<file path="src/rtl/hdmi_island_scheduler.sv">
// HDMI data-island slot scheduler: places up to MAX_SLOTS packet slots inside each
// horizontal blanking window and arbitrates which packet source owns every slot.
module hdmi_island_scheduler #(
  parameter int SLOT_LEN     = 32,
  parameter int MAX_SLOTS    = 2,
  parameter int START_OFFSET = 0,
  parameter int STARVE_LINES = 4
) (
  input  logic                        i_pixclk,
  input  logic                        i_rst_n,
  input  logic                        i_enable,
  input  logic                        i_hSync,
  input  logic                        i_blank,
  input  logic                        i_acr_req,
  input  logic                        i_avi_req,
  input  logic                        i_aif_req,
  input  logic                        i_aud_req,
  output logic                        o_active,
  output logic                        o_slot_start,
  output logic [1:0]                  o_slot_sel,
  output logic [3:0]                  o_grant,
  output logic [$clog2(SLOT_LEN)-1:0] o_slot_cnt,
  output logic                        o_last_slot,
  output logic                        o_abort,
  output logic [3:0]                  o_pending
);
  localparam int               CNT_W     = $clog2(SLOT_LEN);
  localparam logic [1:0]       SEL_ACR   = 2'd0;
  localparam logic [1:0]       SEL_AUD   = 2'd1;
  localparam logic [1:0]       SEL_AVI   = 2'd2;
  localparam logic [1:0]       SEL_AIF   = 2'd3;
  localparam logic [CNT_W-1:0] CNT_LAST  = CNT_W'(SLOT_LEN - 1);
  localparam logic [7:0]       WAIT_LOAD = 8'((START_OFFSET > 0) ? START_OFFSET - 1 : 0);
  localparam logic [3:0]       STARVE_TH = 4'(STARVE_LINES);
  localparam logic [2:0]       SLOTS_MAX = 3'(MAX_SLOTS);

  typedef enum logic [1:0] {S_IDLE, S_WAIT, S_ARB, S_SLOT} state_t;

  state_t           r_state;
  state_t           w_state_nxt;
  logic             r_hs_p1;
  logic             r_hs_p2;
  logic [7:0]       r_wait_cnt;
  logic [CNT_W-1:0] r_slot_cnt;
  logic [1:0]       r_sel;
  logic [2:0]       r_nslot;
  logic             r_last;
  logic             r_acr_pend;
  logic             r_avi_pend;
  logic             r_aif_pend;
  logic [3:0]       r_avi_starve;
  logic [3:0]       r_aif_starve;

  logic             w_trig;
  logic [3:0]       w_pend_cur;
  logic             w_prom_avi;
  logic             w_prom_aif;
  logic             w_arb_vld;
  logic [1:0]       w_arb_sel;
  logic             w_in_slot;
  logic             w_start;
  logic             w_slot_end;
  logic             w_abort;
  logic             w_more;
  logic [3:0]       w_grant;
  logic             w_acr_nxt;
  logic             w_avi_nxt;
  logic             w_aif_nxt;
  logic             w_last_now;
  logic             w_win_end;

  // Fixed priority with starved infoframes promoted just below ACR.
  function automatic logic [1:0] f_arb(input logic [3:0] pend, input logic prom_avi,
                                       input logic prom_aif);
    logic [1:0] sel;
    sel = SEL_ACR;
    if (pend[0])                  sel = SEL_ACR;
    else if (pend[2] && prom_avi) sel = SEL_AVI;
    else if (pend[3] && prom_aif) sel = SEL_AIF;
    else if (pend[1])             sel = SEL_AUD;
    else if (pend[2])             sel = SEL_AVI;
    else if (pend[3])             sel = SEL_AIF;
    return sel;
  endfunction

  assign w_trig     = r_hs_p1 & ~r_hs_p2 & i_blank & i_enable;
  assign w_pend_cur = {r_aif_pend, r_avi_pend, i_aud_req, r_acr_pend};
  assign w_prom_avi = (r_avi_starve >= STARVE_TH);
  assign w_prom_aif = (r_aif_starve >= STARVE_TH);
  assign w_arb_vld  = |w_pend_cur;
  assign w_arb_sel  = f_arb(w_pend_cur, w_prom_avi, w_prom_aif);

  assign w_in_slot  = (r_state == S_SLOT);
  assign w_start    = w_in_slot && (r_slot_cnt == '0);
  assign w_slot_end = w_in_slot && (r_slot_cnt == CNT_LAST);
  assign w_abort    = w_in_slot && !i_blank;
  assign w_more     = (r_nslot < SLOTS_MAX) && i_enable && w_arb_vld;
  assign w_grant    = w_start ? (4'b0001 << r_sel) : 4'b0000;

  // A request arriving in the grant cycle survives the clear.
  assign w_acr_nxt  = (r_acr_pend & ~w_grant[0]) | i_acr_req;
  assign w_avi_nxt  = (r_avi_pend & ~w_grant[2]) | i_avi_req;
  assign w_aif_nxt  = (r_aif_pend & ~w_grant[3]) | i_aif_req;

  // Last-slot prediction looks at what would still be waiting once this grant lands.
  assign w_last_now = (r_nslot >= SLOTS_MAX) || !(w_acr_nxt || w_avi_nxt || w_aif_nxt || i_aud_req);
  assign w_win_end  = (r_state != S_IDLE) && (w_state_nxt == S_IDLE);

  always_ff @(posedge i_pixclk or negedge i_rst_n) begin
    if (!i_rst_n) begin
      r_state <= S_IDLE;
    end else begin
      r_state <= w_state_nxt;
    end
  end

  always_comb begin
    w_state_nxt = r_state;
    case (r_state)
      S_IDLE: begin
        if (w_trig) w_state_nxt = (START_OFFSET == 0) ? S_ARB : S_WAIT;
      end
      S_WAIT: begin
        if (!i_blank)                 w_state_nxt = S_IDLE;
        else if (r_wait_cnt == 8'd0)  w_state_nxt = S_ARB;
      end
      S_ARB: begin
        w_state_nxt = w_arb_vld ? S_SLOT : S_IDLE;
      end
      S_SLOT: begin
        if (w_abort)         w_state_nxt = S_IDLE;
        else if (w_slot_end) w_state_nxt = w_more ? S_SLOT : S_IDLE;
      end
      default: w_state_nxt = S_IDLE;
    endcase
  end

  always_comb begin
    o_active     = 1'b0;
    o_slot_start = 1'b0;
    o_slot_sel   = 2'd0;
    o_grant      = 4'b0000;
    o_slot_cnt   = '0;
    o_last_slot  = 1'b0;
    o_abort      = 1'b0;
    o_pending    = {r_aif_pend, r_avi_pend, i_aud_req, r_acr_pend};
    if (w_in_slot) begin
      o_active     = 1'b1;
      o_slot_start = w_start;
      o_slot_sel   = r_sel;
      o_grant      = w_grant;
      o_slot_cnt   = r_slot_cnt;
      o_last_slot  = w_start ? w_last_now : r_last;
      o_abort      = w_abort;
    end
  end

  always_ff @(posedge i_pixclk or negedge i_rst_n) begin
    if (!i_rst_n) begin
      r_hs_p1      <= 1'b0;
      r_hs_p2      <= 1'b0;
      r_wait_cnt   <= 8'd0;
      r_slot_cnt   <= '0;
      r_sel        <= 2'd0;
      r_nslot      <= 3'd0;
      r_last       <= 1'b0;
      r_acr_pend   <= 1'b0;
      r_avi_pend   <= 1'b0;
      r_aif_pend   <= 1'b0;
      r_avi_starve <= 4'd0;
      r_aif_starve <= 4'd0;
    end else begin
      r_hs_p1    <= i_hSync;
      r_hs_p2    <= r_hs_p1;
      r_acr_pend <= w_acr_nxt;
      r_avi_pend <= w_avi_nxt;
      r_aif_pend <= w_aif_nxt;

      if (r_state == S_IDLE)      r_wait_cnt <= WAIT_LOAD;
      else if (r_state == S_WAIT) r_wait_cnt <= r_wait_cnt - 8'd1;

      if (w_in_slot && !w_slot_end && !w_abort) r_slot_cnt <= r_slot_cnt + CNT_W'(1);
      else                                      r_slot_cnt <= '0;

      if ((r_state == S_ARB) || w_slot_end) r_sel <= w_arb_sel;

      if (r_state == S_ARB)          r_nslot <= 3'd1;
      else if (w_slot_end && w_more) r_nslot <= r_nslot + 3'd1;

      if (w_start) r_last <= w_last_now;

      // Starvation ages once per window that ends with the infoframe still waiting.
      if (w_grant[2] || !r_avi_pend)              r_avi_starve <= 4'd0;
      else if (w_win_end && r_avi_starve != 4'hF) r_avi_starve <= r_avi_starve + 4'd1;

      if (w_grant[3] || !r_aif_pend)              r_aif_starve <= 4'd0;
      else if (w_win_end && r_aif_starve != 4'hF) r_aif_starve <= r_aif_starve + 4'd1;
    end
  end
endmodule

</file>
<file path="config.mk">
export PLATFORM = ihp-sg13g2
export DESIGN_NAME = hdmi_island_scheduler
export DESIGN_NICKNAME = d
export VERILOG_FILES = /design/src/rtl/hdmi_island_scheduler.sv
export SDC_FILE = /design/constraint.sdc
export NUM_CORES = 1
export LEC_CHECK = 0
export ABC_AREA = 0
export BUFFER_PORTS_ARGS = -buffer_cell sg13g2_buf_4
export CORE_MARGIN = 20
export CORE_UTILIZATION = 49
export DETAILED_ROUTE_END_ITERATION = 6
export PLACE_DENSITY = 0.74
export SYNTH_ARGS = -nofsm -noshare
export SYNTH_HDL_FRONTEND = slang
export SYNTH_SLANG_ARGS = --single-unit
</file>
<file path="constraint.sdc">
create_clock -name i_pixclk -period 1.6 [get_ports i_pixclk]
set_input_delay 0.48 -clock i_pixclk [delete_from_list [all_inputs] [get_ports i_pixclk]]
set_output_delay 0.48 -clock i_pixclk [all_outputs]
set_load 0.02 [all_outputs]
</file>
==> flow_summary.ini, run 1 <==
[routing]
dr.first_iter.drc_count = 58
vias_cell = 5.90
drc = 0
drt_first_pass_iters = 6
route.detailed.wl_per_inst_um = 21.6
drt-total-wl_um = 6080
final_antenna_net_count = 0
routed-via-count = 1665

[global_routing]
grt.total_usage_pct = 6.09
global_route.overflow_total = 0
grt_start_max_net_pins = 9
antenna_found_initial = 0
grt_pass1_wl_um = 9850
grt_pass1_vias = 1701

[clock_tree]
root_buffer = sg13g2_buf_4
numClockSinks = 34
cts_tree = built
tritoncts_buffer_count = 9
cts-htree-levels = 3
clockBufferDepth = 2
insertion_delay_ps = 220
path_clk_slew_ps = 40

[power]
p_int_uw = 1950
net-switching-power_uw = 731
power.share.sequential_pct = 55.8
power.static_leakage_uw = 0.149
clockPowerShare_pct = 15.9
netSwitchingFraction_pct = 27.2
ir_drop_mv = 4.73
total_power_uw = 2690
comb_power_share_pct = 28.4
power.density_nw_per_um2 = 656

[sta]
grt_setup_unrepaired = yes
setup-violations-final = 6
number_of_max_fanout_violations_in_the_final_report = 0
finalWorstPathRequiredPeriod_ps = 1920
worst_slew_pin_slew_ps = 255
finClkSkew_ps = 5.26
hold_viol_final = 0
fin_worst_hold_slack_ps = 207
finalWorstSetupSlack_ps = -317
fmax_mhz = 522
period_share_pct = 120
slew_headroom_pct = 89.8
final_max_slew_viol_count = 0

[synth]
synth_sequential_area_ratio_pct = 51.1
post_synth_inst_count = 207
yosys.cell_types.count = 26
yosysWarnings = 1
synth.cell_area_um2 = 3260
synth_nets = 216
number_of_flip_flops_and_latches_in_the_synthesized_netlist = 34
syn_avg_cell_area_um2 = 15.7

[finish]
final-instance-count-excl-fill = 282
multiInputGateArea_um2 = 1410
utilization_pct = 66.7
diodes = 0
finish.net_count = 287
fillers = 321
register_area_um2 = 1670
most-common-layout-cells = sg13g2_buf_1 (38), sg13g2_buf_4 (34), sg13g2_dfrbpq_1 (32)
layout.cells.most_common = sg13g2_buf_1
drive_gt1_share_pct = 16.7
synthToLayoutAreaGrowth_pct = 25.6

[floorplanning]
tap-cell-count = 0
initial_core_utilization_pct = 53.1
die_height_um = 122
placementRows = 20
io-pin-count = 28
floorplan.die.width_um = 122
die-area_um2 = 14800
core_area_um2 = 6130

[setup_path]
path_cells = or4_2 > or2_1 > a221oi_1 > nand4_1 > buf_2 > a21oi_2 > buf_8
cp_launch_type = flop
setup.reg_to_reg.worst_slack_ps = -290
critPathKind = flop to primary output
r2r_end = r_last$_DFF_PN0_
cp_slowest_cell = sg13g2_or4_2
timing.critical_path.required_ps = 1120
critical_path.reg2reg.startpoint = r_slot_cnt[0]$_DFF_PN0_
cp_slowest_stage_delay_ps = 240
crit_path_max_fanout = 3
critical_path_arrival_ps = 1440
ff2ff_path_depth = 17
worst_setup_path_end_kind = primary output

[hold_path]
critical_hold_path_startpoint = r_hs_p1$_DFF_PN0_
hp-class = flop to flop
hold_path_depth = 0
hold_endpoint = r_hs_p2$_DFF_PN0_

[outcome]
failed_checks = negative setup slack
run_status = complete, but fails checks

[placed_design]
place.gp.congestion = 0.520
post-place-cells = 253
hpwl_um = 4500
numPortBuffers = 27

[run]
timing.max_cap.violations = 0
[synth_stat cells]
| cell type | n | share of area [%] |
|---|---|---|
| sg13g2_xor2_1 | 2 | 0.89 |
| sg13g2_and3_1 | 1 | 0.39 |
| sg13g2_nand2_1 | 15 | 3.3 |
| sg13g2_xnor2_1 | 5 | 2.2 |
| sg13g2_nand3b_1 | 2 | 0.78 |
| sg13g2_or4_2 | 1 | 0.50 |
| sg13g2_nor4_1 | 5 | 1.7 |
| sg13g2_dfrbpq_1 | 34 | 51 |
| sg13g2_nor2_1 | 21 | 4.7 |
| sg13g2_nand3_1 | 4 | 1.1 |
| sg13g2_a22oi_1 | 6 | 2.0 |
| sg13g2_a221oi_1 | 7 | 3.1 |
| sg13g2_nor3_1 | 17 | 4.7 |
| sg13g2_o21ai_1 | 13 | 3.6 |
| sg13g2_buf_1 | 5 | 1.1 |
| sg13g2_buf_2 | 1 | 0.28 |
| sg13g2_a21o_1 | 8 | 3.1 |
| sg13g2_inv_1 | 21 | 3.5 |
| sg13g2_a21oi_1 | 12 | 3.3 |
| sg13g2_and2_1 | 5 | 1.4 |
| sg13g2_nand4_1 | 2 | 0.67 |
| sg13g2_or4_1 | 2 | 0.89 |
| sg13g2_nand2b_1 | 6 | 1.7 |
| sg13g2_buf_4 | 3 | 1.3 |
| sg13g2_or2_1 | 3 | 0.84 |
| sg13g2_nor2b_1 | 6 | 1.7 |
[kinds of logic after synthesis]
| family | count (synthesis) | share of synthesized area [%] |
|---|---|---|
| simple gates | 90 | 24.3 |
| compound gates | 46 | 15.2 |
| flops | 34 | 51.1 |
| buf+inv | 30 | 6.24 |
| xor+xnor | 7 | 3.12 |
[flip-flops by register name (all words and copies together), names as in the netlist, 2 cells and up]
signal        count
r_avi_starve      4
r_slot_cnt        5
r_wait_cnt        8
r_state           2
r_sel             2
r_aif_starve      4
r_nslot           3
[power by group through the flow]
stage | registers [µW] | clock network (µW) | logic [µW]
5_1_grt | 1520 | 471 | 852
4_1_cts | 1490 | 433 | 734
3_3_place_gp | 1500 | 0 | 709
3_5_place_dp | 1510 | 0 | 726
2_1_floorplan | 1480 | 0 | 560
6_report | 1500 | 426 | 761
[routing by layer]
layer   wire, µm  global-route usage, %
Metal2      3220                   14.8
Metal3      2670                   9.78
Metal4       188                  0.392
Metal5         0                      0
[worst max-delay path by stage]
| stage | end | slack, ps | startpoint | depth (start not counted) |
|---|---|---|---|---|
| after floorplan | o_last_slot | -30 | r_slot_cnt[1]$_DFF_PN0_ | 6 |
| after global placement | o_last_slot | -80 | i_aif_req | 7 |
| after detailed placement | o_last_slot | -110 | i_aif_req | 7 |
| after CTS | o_last_slot | -230 | r_slot_cnt[0]$_DFF_PN0_ | 6 |
| after global routing | o_last_slot | -380 | r_slot_cnt[0]$_DFF_PN0_ | 7 |
| final | o_last_slot | -320 | r_slot_cnt[0]$_DFF_PN0_ | 7 |
[worst max-delay path, delay by kind of cell, from the launching register on]
kind,cells,cell delay [ps]
compound gates,2,220
simple gates,3,570
flops,1,190
buf+inv,2,230
[timing repair]
item / CTS / global route
hold buffers: 0 / 0
pin swaps: 5 / 1
resized for setup: 1 / 7
setup buffers: 12 / 2
endpoints found under the hold margin: 0 / 0
endpoints found under the setup margin: 5 / 7
[metrics by stage]
step / setup TNS, ps / area (µm²) / setup slack (ps)
6_report: -841 / 4090 / -317
5_1_grt: -1250 / 4090 / -380
4_1_cts: -530 / 4040 / -234
3_5_place_dp: -114 / 3780 / -114
3_3_place_gp: -84.0 / 3780 / -84.0
2_1_floorplan: -26.6 / 3270 / -26.6
[layout make-up]
class / instances / area share [%]
Inverter: 21 / 2.84
Timing Repair Buffer: 69 / 18.0
Clock inverter: 6 / 0.798
Clock buffer: 9 / 3.19
Multi-Input combinational cell: 143 / 34.4
Sequential cell: 34 / 40.8
No activity file was read; power rests on OpenSTA's default activity.
==> inputs of run 2 (changes only) <==
--- a/config.mk
+++ b/config.mk
@@ -8,9 +8,9 @@
 export ABC_AREA = 0
 export BUFFER_PORTS_ARGS = -buffer_cell sg13g2_buf_4
 export CORE_MARGIN = 20
-export CORE_UTILIZATION = 49
+export CORE_UTILIZATION = 45
 export DETAILED_ROUTE_END_ITERATION = 6
-export PLACE_DENSITY = 0.74
+export PLACE_DENSITY = 0.69
 export SYNTH_ARGS = -nofsm -noshare
 export SYNTH_HDL_FRONTEND = slang
 export SYNTH_SLANG_ARGS = --single-unit
==> flow_summary.ini, run 2 (synthesized netlist as in run 1, its figures left out) <==
[finish]
largest_reg_flops = 8
drive_gt1_share_pct = 17.5
diodes = 0
final-instance-count-excl-fill = 268
most-common-layout-cells = sg13g2_buf_4 (36), sg13g2_dfrbpq_1 (32), sg13g2_inv_1 (27)
layout.cells.most_common = sg13g2_buf_4
synthToLayoutAreaGrowth_pct = 21.8
finish.net_count = 272
largest_register_by_flop_count = r_wait_cnt
largestRegisters = r_wait_cnt x8, r_slot_cnt x5

[sta]
hold_viol_final = 0
worst_slew_pin_slew_ps = 260
fmax_mhz = 550
number_of_max_fanout_violations_in_the_final_report = 0
grt_setup_unrepaired = yes
final_max_slew_viol_count = 0
slew_headroom_pct = 89.6
period_share_pct = 114
finalWorstSetupSlack_ps = -217
finClkSkew_ps = 6.07
finalWorstPathRequiredPeriod_ps = 1820
finalSetupTns_ps = -240
setup-violations-final = 3

[clock_tree]
cts_hold_repair.buffers = 0
root_buffer = sg13g2_buf_4
path_clk_slew_ps = 40
cts-htree-levels = 3
numClockSinks = 34
insertion_delay_ps = 220
clockBufferDepth = 2
cts_tree = built
tritoncts_buffer_count = 9

[routing]
routed-via-count = 1604
metal3_length_um = 2710
metal4_wirelength_um = 152
drt_first_pass_iters = 4
final_antenna_net_count = 0
vias_cell = 5.99
drc = 0
route.detailed.wl_per_inst_um = 21.4
drt-total-wl_um = 5740
dr.first_iter.drc_count = 72
wl_metal2_um = 2880

[floorplanning]
io-pin-count = 28
initial_core_utilization_pct = 48.6
placementRows = 21
core_area_um2 = 6710
die-area_um2 = 15600
die_height_um = 125
floorplan.die.width_um = 125
tap-cell-count = 0

[power]
power.density_nw_per_um2 = 673
power.static_leakage_uw = 0.188
ir_drop_mv = 5.73
total_power_uw = 2670

[placed_design]
hpwl_um = 4420
numPortBuffers = 27
place.gp.congestion = 0.511
post-place-cells = 250

[setup_path]
critPathKind = flop to primary output
critical_path_arrival_ps = 1340
timing.critical_path.required_ps = 1120
crit_path_max_fanout = 3
worst_setup_path_end_kind = primary output
worst_path_top_cell_family_by_delay = simple AND/OR/NAND/NOR gates
cp_slowest_cell = sg13g2_or4_2
cp_slowest_stage_delay_ps = 250
critical_path_buf_inv_count = 2
cp_launch_type = flop
path_cells = or4_2 > or2_1 > a221oi_1 > nand4_1 > buf_2 > a21oi_2 > buf_8

[hold_path]
hp-class = flop to flop

[global_routing]
grt_pass1_wl_um = 9740
grt_pass1_vias = 1727
global_route.overflow_total = 0
grt_start_max_net_pins = 9
antenna_found_initial = 0
grt.total_usage_pct = 5.43

[outcome]
failed_checks = negative setup slack
run_status = complete, but fails checks

[run]
timing.max_cap.violations = 0
## run 2: cell count changes in the layout (fill, tap and decap cells not counted), sizes merged
cell and delta:
buf -14
## run 2: final cells by class
class / instances / area (µm²)
Fill cell: 391 / 2740
Sequential cell: 34 / 1670
Multi-Input combinational cell: 143 / 1400
Timing Repair Buffer: 54 / 613
Clock buffer: 10 / 138
Inverter: 21 / 114
Clock inverter: 6 / 32.7
## run 2: what timing repair did
action | CTS | global route
pin swaps | 4 | 2
gates resized for setup | 2 | 3
setup endpoints to repair | 6 | 14
setup buffers | 0 | 2
## run 2: worst register-to-register path, delay by kind of cell (launching register included)
| kind | cells | stage delay [ps] |
|---|---|---|
| buf+inv | 2 | 260 |
| compound gates | 3 | 440 |
| simple gates | 2 | 280 |
| flops | 1 | 190 |
## run 2: power by group
| part | switching, µW | internal (µW) |
|---|---|---|
| sequential | 112 | 1390 |
| combinational | 404 | 342 |
| clock | 202 | 224 |
## run 2: final timing paths
check                                              endpoint  cells after the start                     from  slack (ps)
worst min register to register            r_hs_p2$_DFF_PN0_                      0        r_hs_p1$_DFF_PN0_         200
max in group asynchronous       r_aif_starve[1]$_DFFE_PN0P_                      3                  i_rst_n         730
worst max-delay path                            o_last_slot                      7  r_slot_cnt[1]$_DFF_PN0_        -220
min in group asynchronous           r_slot_cnt[2]$_DFF_PN0_                      1                  i_rst_n         450
worst max register to register  r_avi_starve[2]$_DFFE_PN0P_                      7  r_slot_cnt[0]$_DFF_PN0_         300
worst min-delay path                      r_hs_p2$_DFF_PN0_                      0        r_hs_p1$_DFF_PN0_         200
## run 2: routing by layer
| metal | GRT usage, % | up-vias | share of wire, % |
|---|---|---|---|
| Metal1 | - | 857 | - |
| Metal2 | 12.8 | 721 | 50 |
| Metal3 | 9.34 | 26 | 47 |
| Metal4 | 0 | 0 | 2.6 |
| Metal5 | 0 | - | 0 |
## run 2: stage by stage
| stage | hold WS [ps] | utilization (%) | setup WS, ps | cell area, µm² |
|---|---|---|---|---|
| finish | 199 | 59.2 | -217 | 3970 |
| global route | 215 | 59.2 | -288 | 3970 |
| CTS | 202 | 58.9 | -211 | 3950 |
| detailed placement | 200 | 56.1 | -85.7 | 3760 |
| global placement | 196 | 56.1 | -89.1 | 3760 |
| floorplan | 191 | - | -26.6 | 3270 |
==> inputs of run 3 (changes only) <==
--- a/config.mk
+++ b/config.mk
@@ -7,10 +7,12 @@
 export LEC_CHECK = 0
 export ABC_AREA = 0
 export BUFFER_PORTS_ARGS = -buffer_cell sg13g2_buf_4
+export CELL_PAD_IN_SITES_DETAIL_PLACEMENT = 0
+export CELL_PAD_IN_SITES_GLOBAL_PLACEMENT = 1
 export CORE_MARGIN = 20
-export CORE_UTILIZATION = 45
+export CORE_UTILIZATION = 41
 export DETAILED_ROUTE_END_ITERATION = 6
-export PLACE_DENSITY = 0.69
+export PLACE_DENSITY_LB_ADDON = 0.1
 export SYNTH_ARGS = -nofsm -noshare
 export SYNTH_HDL_FRONTEND = slang
 export SYNTH_SLANG_ARGS = --single-unit
==> flow_summary.ini, run 3 (synthesized netlist as in run 1, its figures left out) <==
[outcome]
run_status = complete, but fails checks
failed_checks = negative setup slack

[sta]
finClkSkew_ps = 2.98
number_of_max_fanout_violations_in_the_final_report = 0
finalWorstPathRequiredPeriod_ps = 1820
period_share_pct = 114
finalWorstSetupSlack_ps = -222
setup-violations-final = 3
worst_slew_pin_slew_ps = 278
final_max_slew_viol_count = 0
hold_viol_final = 0
slew_headroom_pct = 88.9
fmax_mhz = 549
grt_setup_unrepaired = yes

[floorplanning]
tap-cell-count = 0
io-pin-count = 28
core_area_um2 = 7380
die-area_um2 = 16700
floorplan.die.width_um = 129
placementRows = 22
die_height_um = 129
initial_core_utilization_pct = 44.1

[finish]
largestRegisters = r_wait_cnt x8, r_slot_cnt x5
most-common-layout-cells = sg13g2_buf_4 (34), sg13g2_dfrbpq_1 (32), sg13g2_buf_1 (29)
diodes = 0
synthToLayoutAreaGrowth_pct = 22.7
fillers = 412
finish.net_count = 275
final-instance-count-excl-fill = 271
largest_register_by_flop_count = r_wait_cnt
register_area_um2 = 1670
drive_gt1_share_pct = 17.0
multiInputGateArea_um2 = 1410
largest_reg_flops = 8
layout.cells.most_common = sg13g2_buf_4

[hold_path]
critical_hold_path_startpoint = r_hs_p1$_DFF_PN0_
hold_path_depth = 0
hp-class = flop to flop
hold_endpoint = r_hs_p2$_DFF_PN0_

[clock_tree]
tritoncts_buffer_count = 9
cts_tree = built
insertion_delay_ps = 220
clockBufferDepth = 2
numClockSinks = 34
cts-htree-levels = 3
path_clk_slew_ps = 40
root_buffer = sg13g2_buf_4

[placed_design]
numPortBuffers = 27
hpwl_um = 4820
place.gp.congestion = 0.524
post-place-cells = 251

[power]
clockPowerShare_pct = 16.1
power.density_nw_per_um2 = 675
power.static_leakage_uw = 0.235
netSwitchingFraction_pct = 27.5
power.share.sequential_pct = 55.4
total_power_uw = 2700
comb_power_share_pct = 28.5
net-switching-power_uw = 742
p_int_uw = 1960
ir_drop_mv = 12.6

[routing]
vias_cell = 6.07
routed-via-count = 1646
final_antenna_net_count = 0
drt_first_pass_iters = 4
drt-total-wl_um = 6170
dr.first_iter.drc_count = 77
route.detailed.wl_per_inst_um = 22.8
drc = 0

[setup_path]
startpoint = r_slot_cnt[3]$_DFF_PN0_
cp_launch_type = flop
setup.reg_to_reg.worst_slack_ps = 230
critical_path_arrival_ps = 1340
timing.critical_path.required_ps = 1120
critical_path.reg2reg.startpoint = r_slot_cnt[0]$_DFF_PN0_
worst_setup_path_end_kind = primary output
ff2ff_path_depth = 7
r2r_end = r_aif_starve[2]$_DFFE_PN0P_
crit_path_max_fanout = 4
critPathKind = flop to primary output

[global_routing]
global_route.overflow_total = 0
grt.total_usage_pct = 5.53
grt_pass1_wl_um = 10000
antenna_found_initial = 0
grt_start_max_net_pins = 9
grt_pass1_vias = 1688

[run]
timing.max_cap.violations = 0
-- run 3: how the worst max path moves through the flow --
stage | endpoint | slack [ps] | cells after the start
after detailed placement | o_last_slot | -80 | 7
after global placement | o_last_slot | -80 | 7
after CTS | o_last_slot | -230 | 6
final | o_last_slot | -220 | 6
after floorplan | o_last_slot | -30 | 6
after global routing | o_last_slot | -290 | 6
-- run 3: what timing repair did --
| item | in CTS | in global routing |
|---|---|---|
| setup buffers | 2 | 2 |
| endpoints found under the setup margin | 5 | 14 |
| pin swaps | 5 | 0 |
| hold buffers | 0 | 0 |
| gates resized for setup | 1 | 6 |
-- run 3: metal layers --
layer	vias up	wire [µm]	global-route usage, %
Metal3	45	2820	8.67
Metal4	0	203	0.143
Metal2	735	3150	13.9
Metal5	-	0	0
Metal1	866	-	-
-- run 3: stage by stage --
step / worst slack (ps) / setup TNS [ps] / hold WS (ps) / area [µm²] / utilization [%]
floorplan: -26.6 / -26.6 / 191 / 3270 / -
global placement: -80.5 / -80.5 / 197 / 3760 / 50.9
detailed placement: -77.3 / -77.3 / 202 / 3760 / 50.9
CTS: -233 / -383 / 213 / 3960 / 53.6
global route: -289 / -647 / 223 / 4000 / 54.1
finish: -222 / -350 / 214 / 4000 / 54.1
-- run 3: worst max-delay path, stage by stage (launching register included) --
cell and delay (ps):
sg13g2_dfrbpq_1 180, sg13g2_or4_2 260, sg13g2_or2_1 150, sg13g2_a221oi_1 150
sg13g2_nand4_1 180, sg13g2_a21oi_2 110, sg13g2_buf_8 90
-- run 3: power groups by stage --
stage	registers [µW]	clock network [µW]	logic [µW]
6_report	1500	434	770
3_3_place_gp	1500	0	714
2_1_floorplan	1480	0	560
3_5_place_dp	1510	0	739
5_1_grt	1510	481	858
4_1_cts	1490	447	752
-- run 3: final cells by class --
class,count,area share [%]
sequential,34,41.8
timing repair buffer,57,15.8
clock buffer,10,3.45
clock inverter,6,0.817
multi-input combinational,143,35.3
inverter,21,2.91
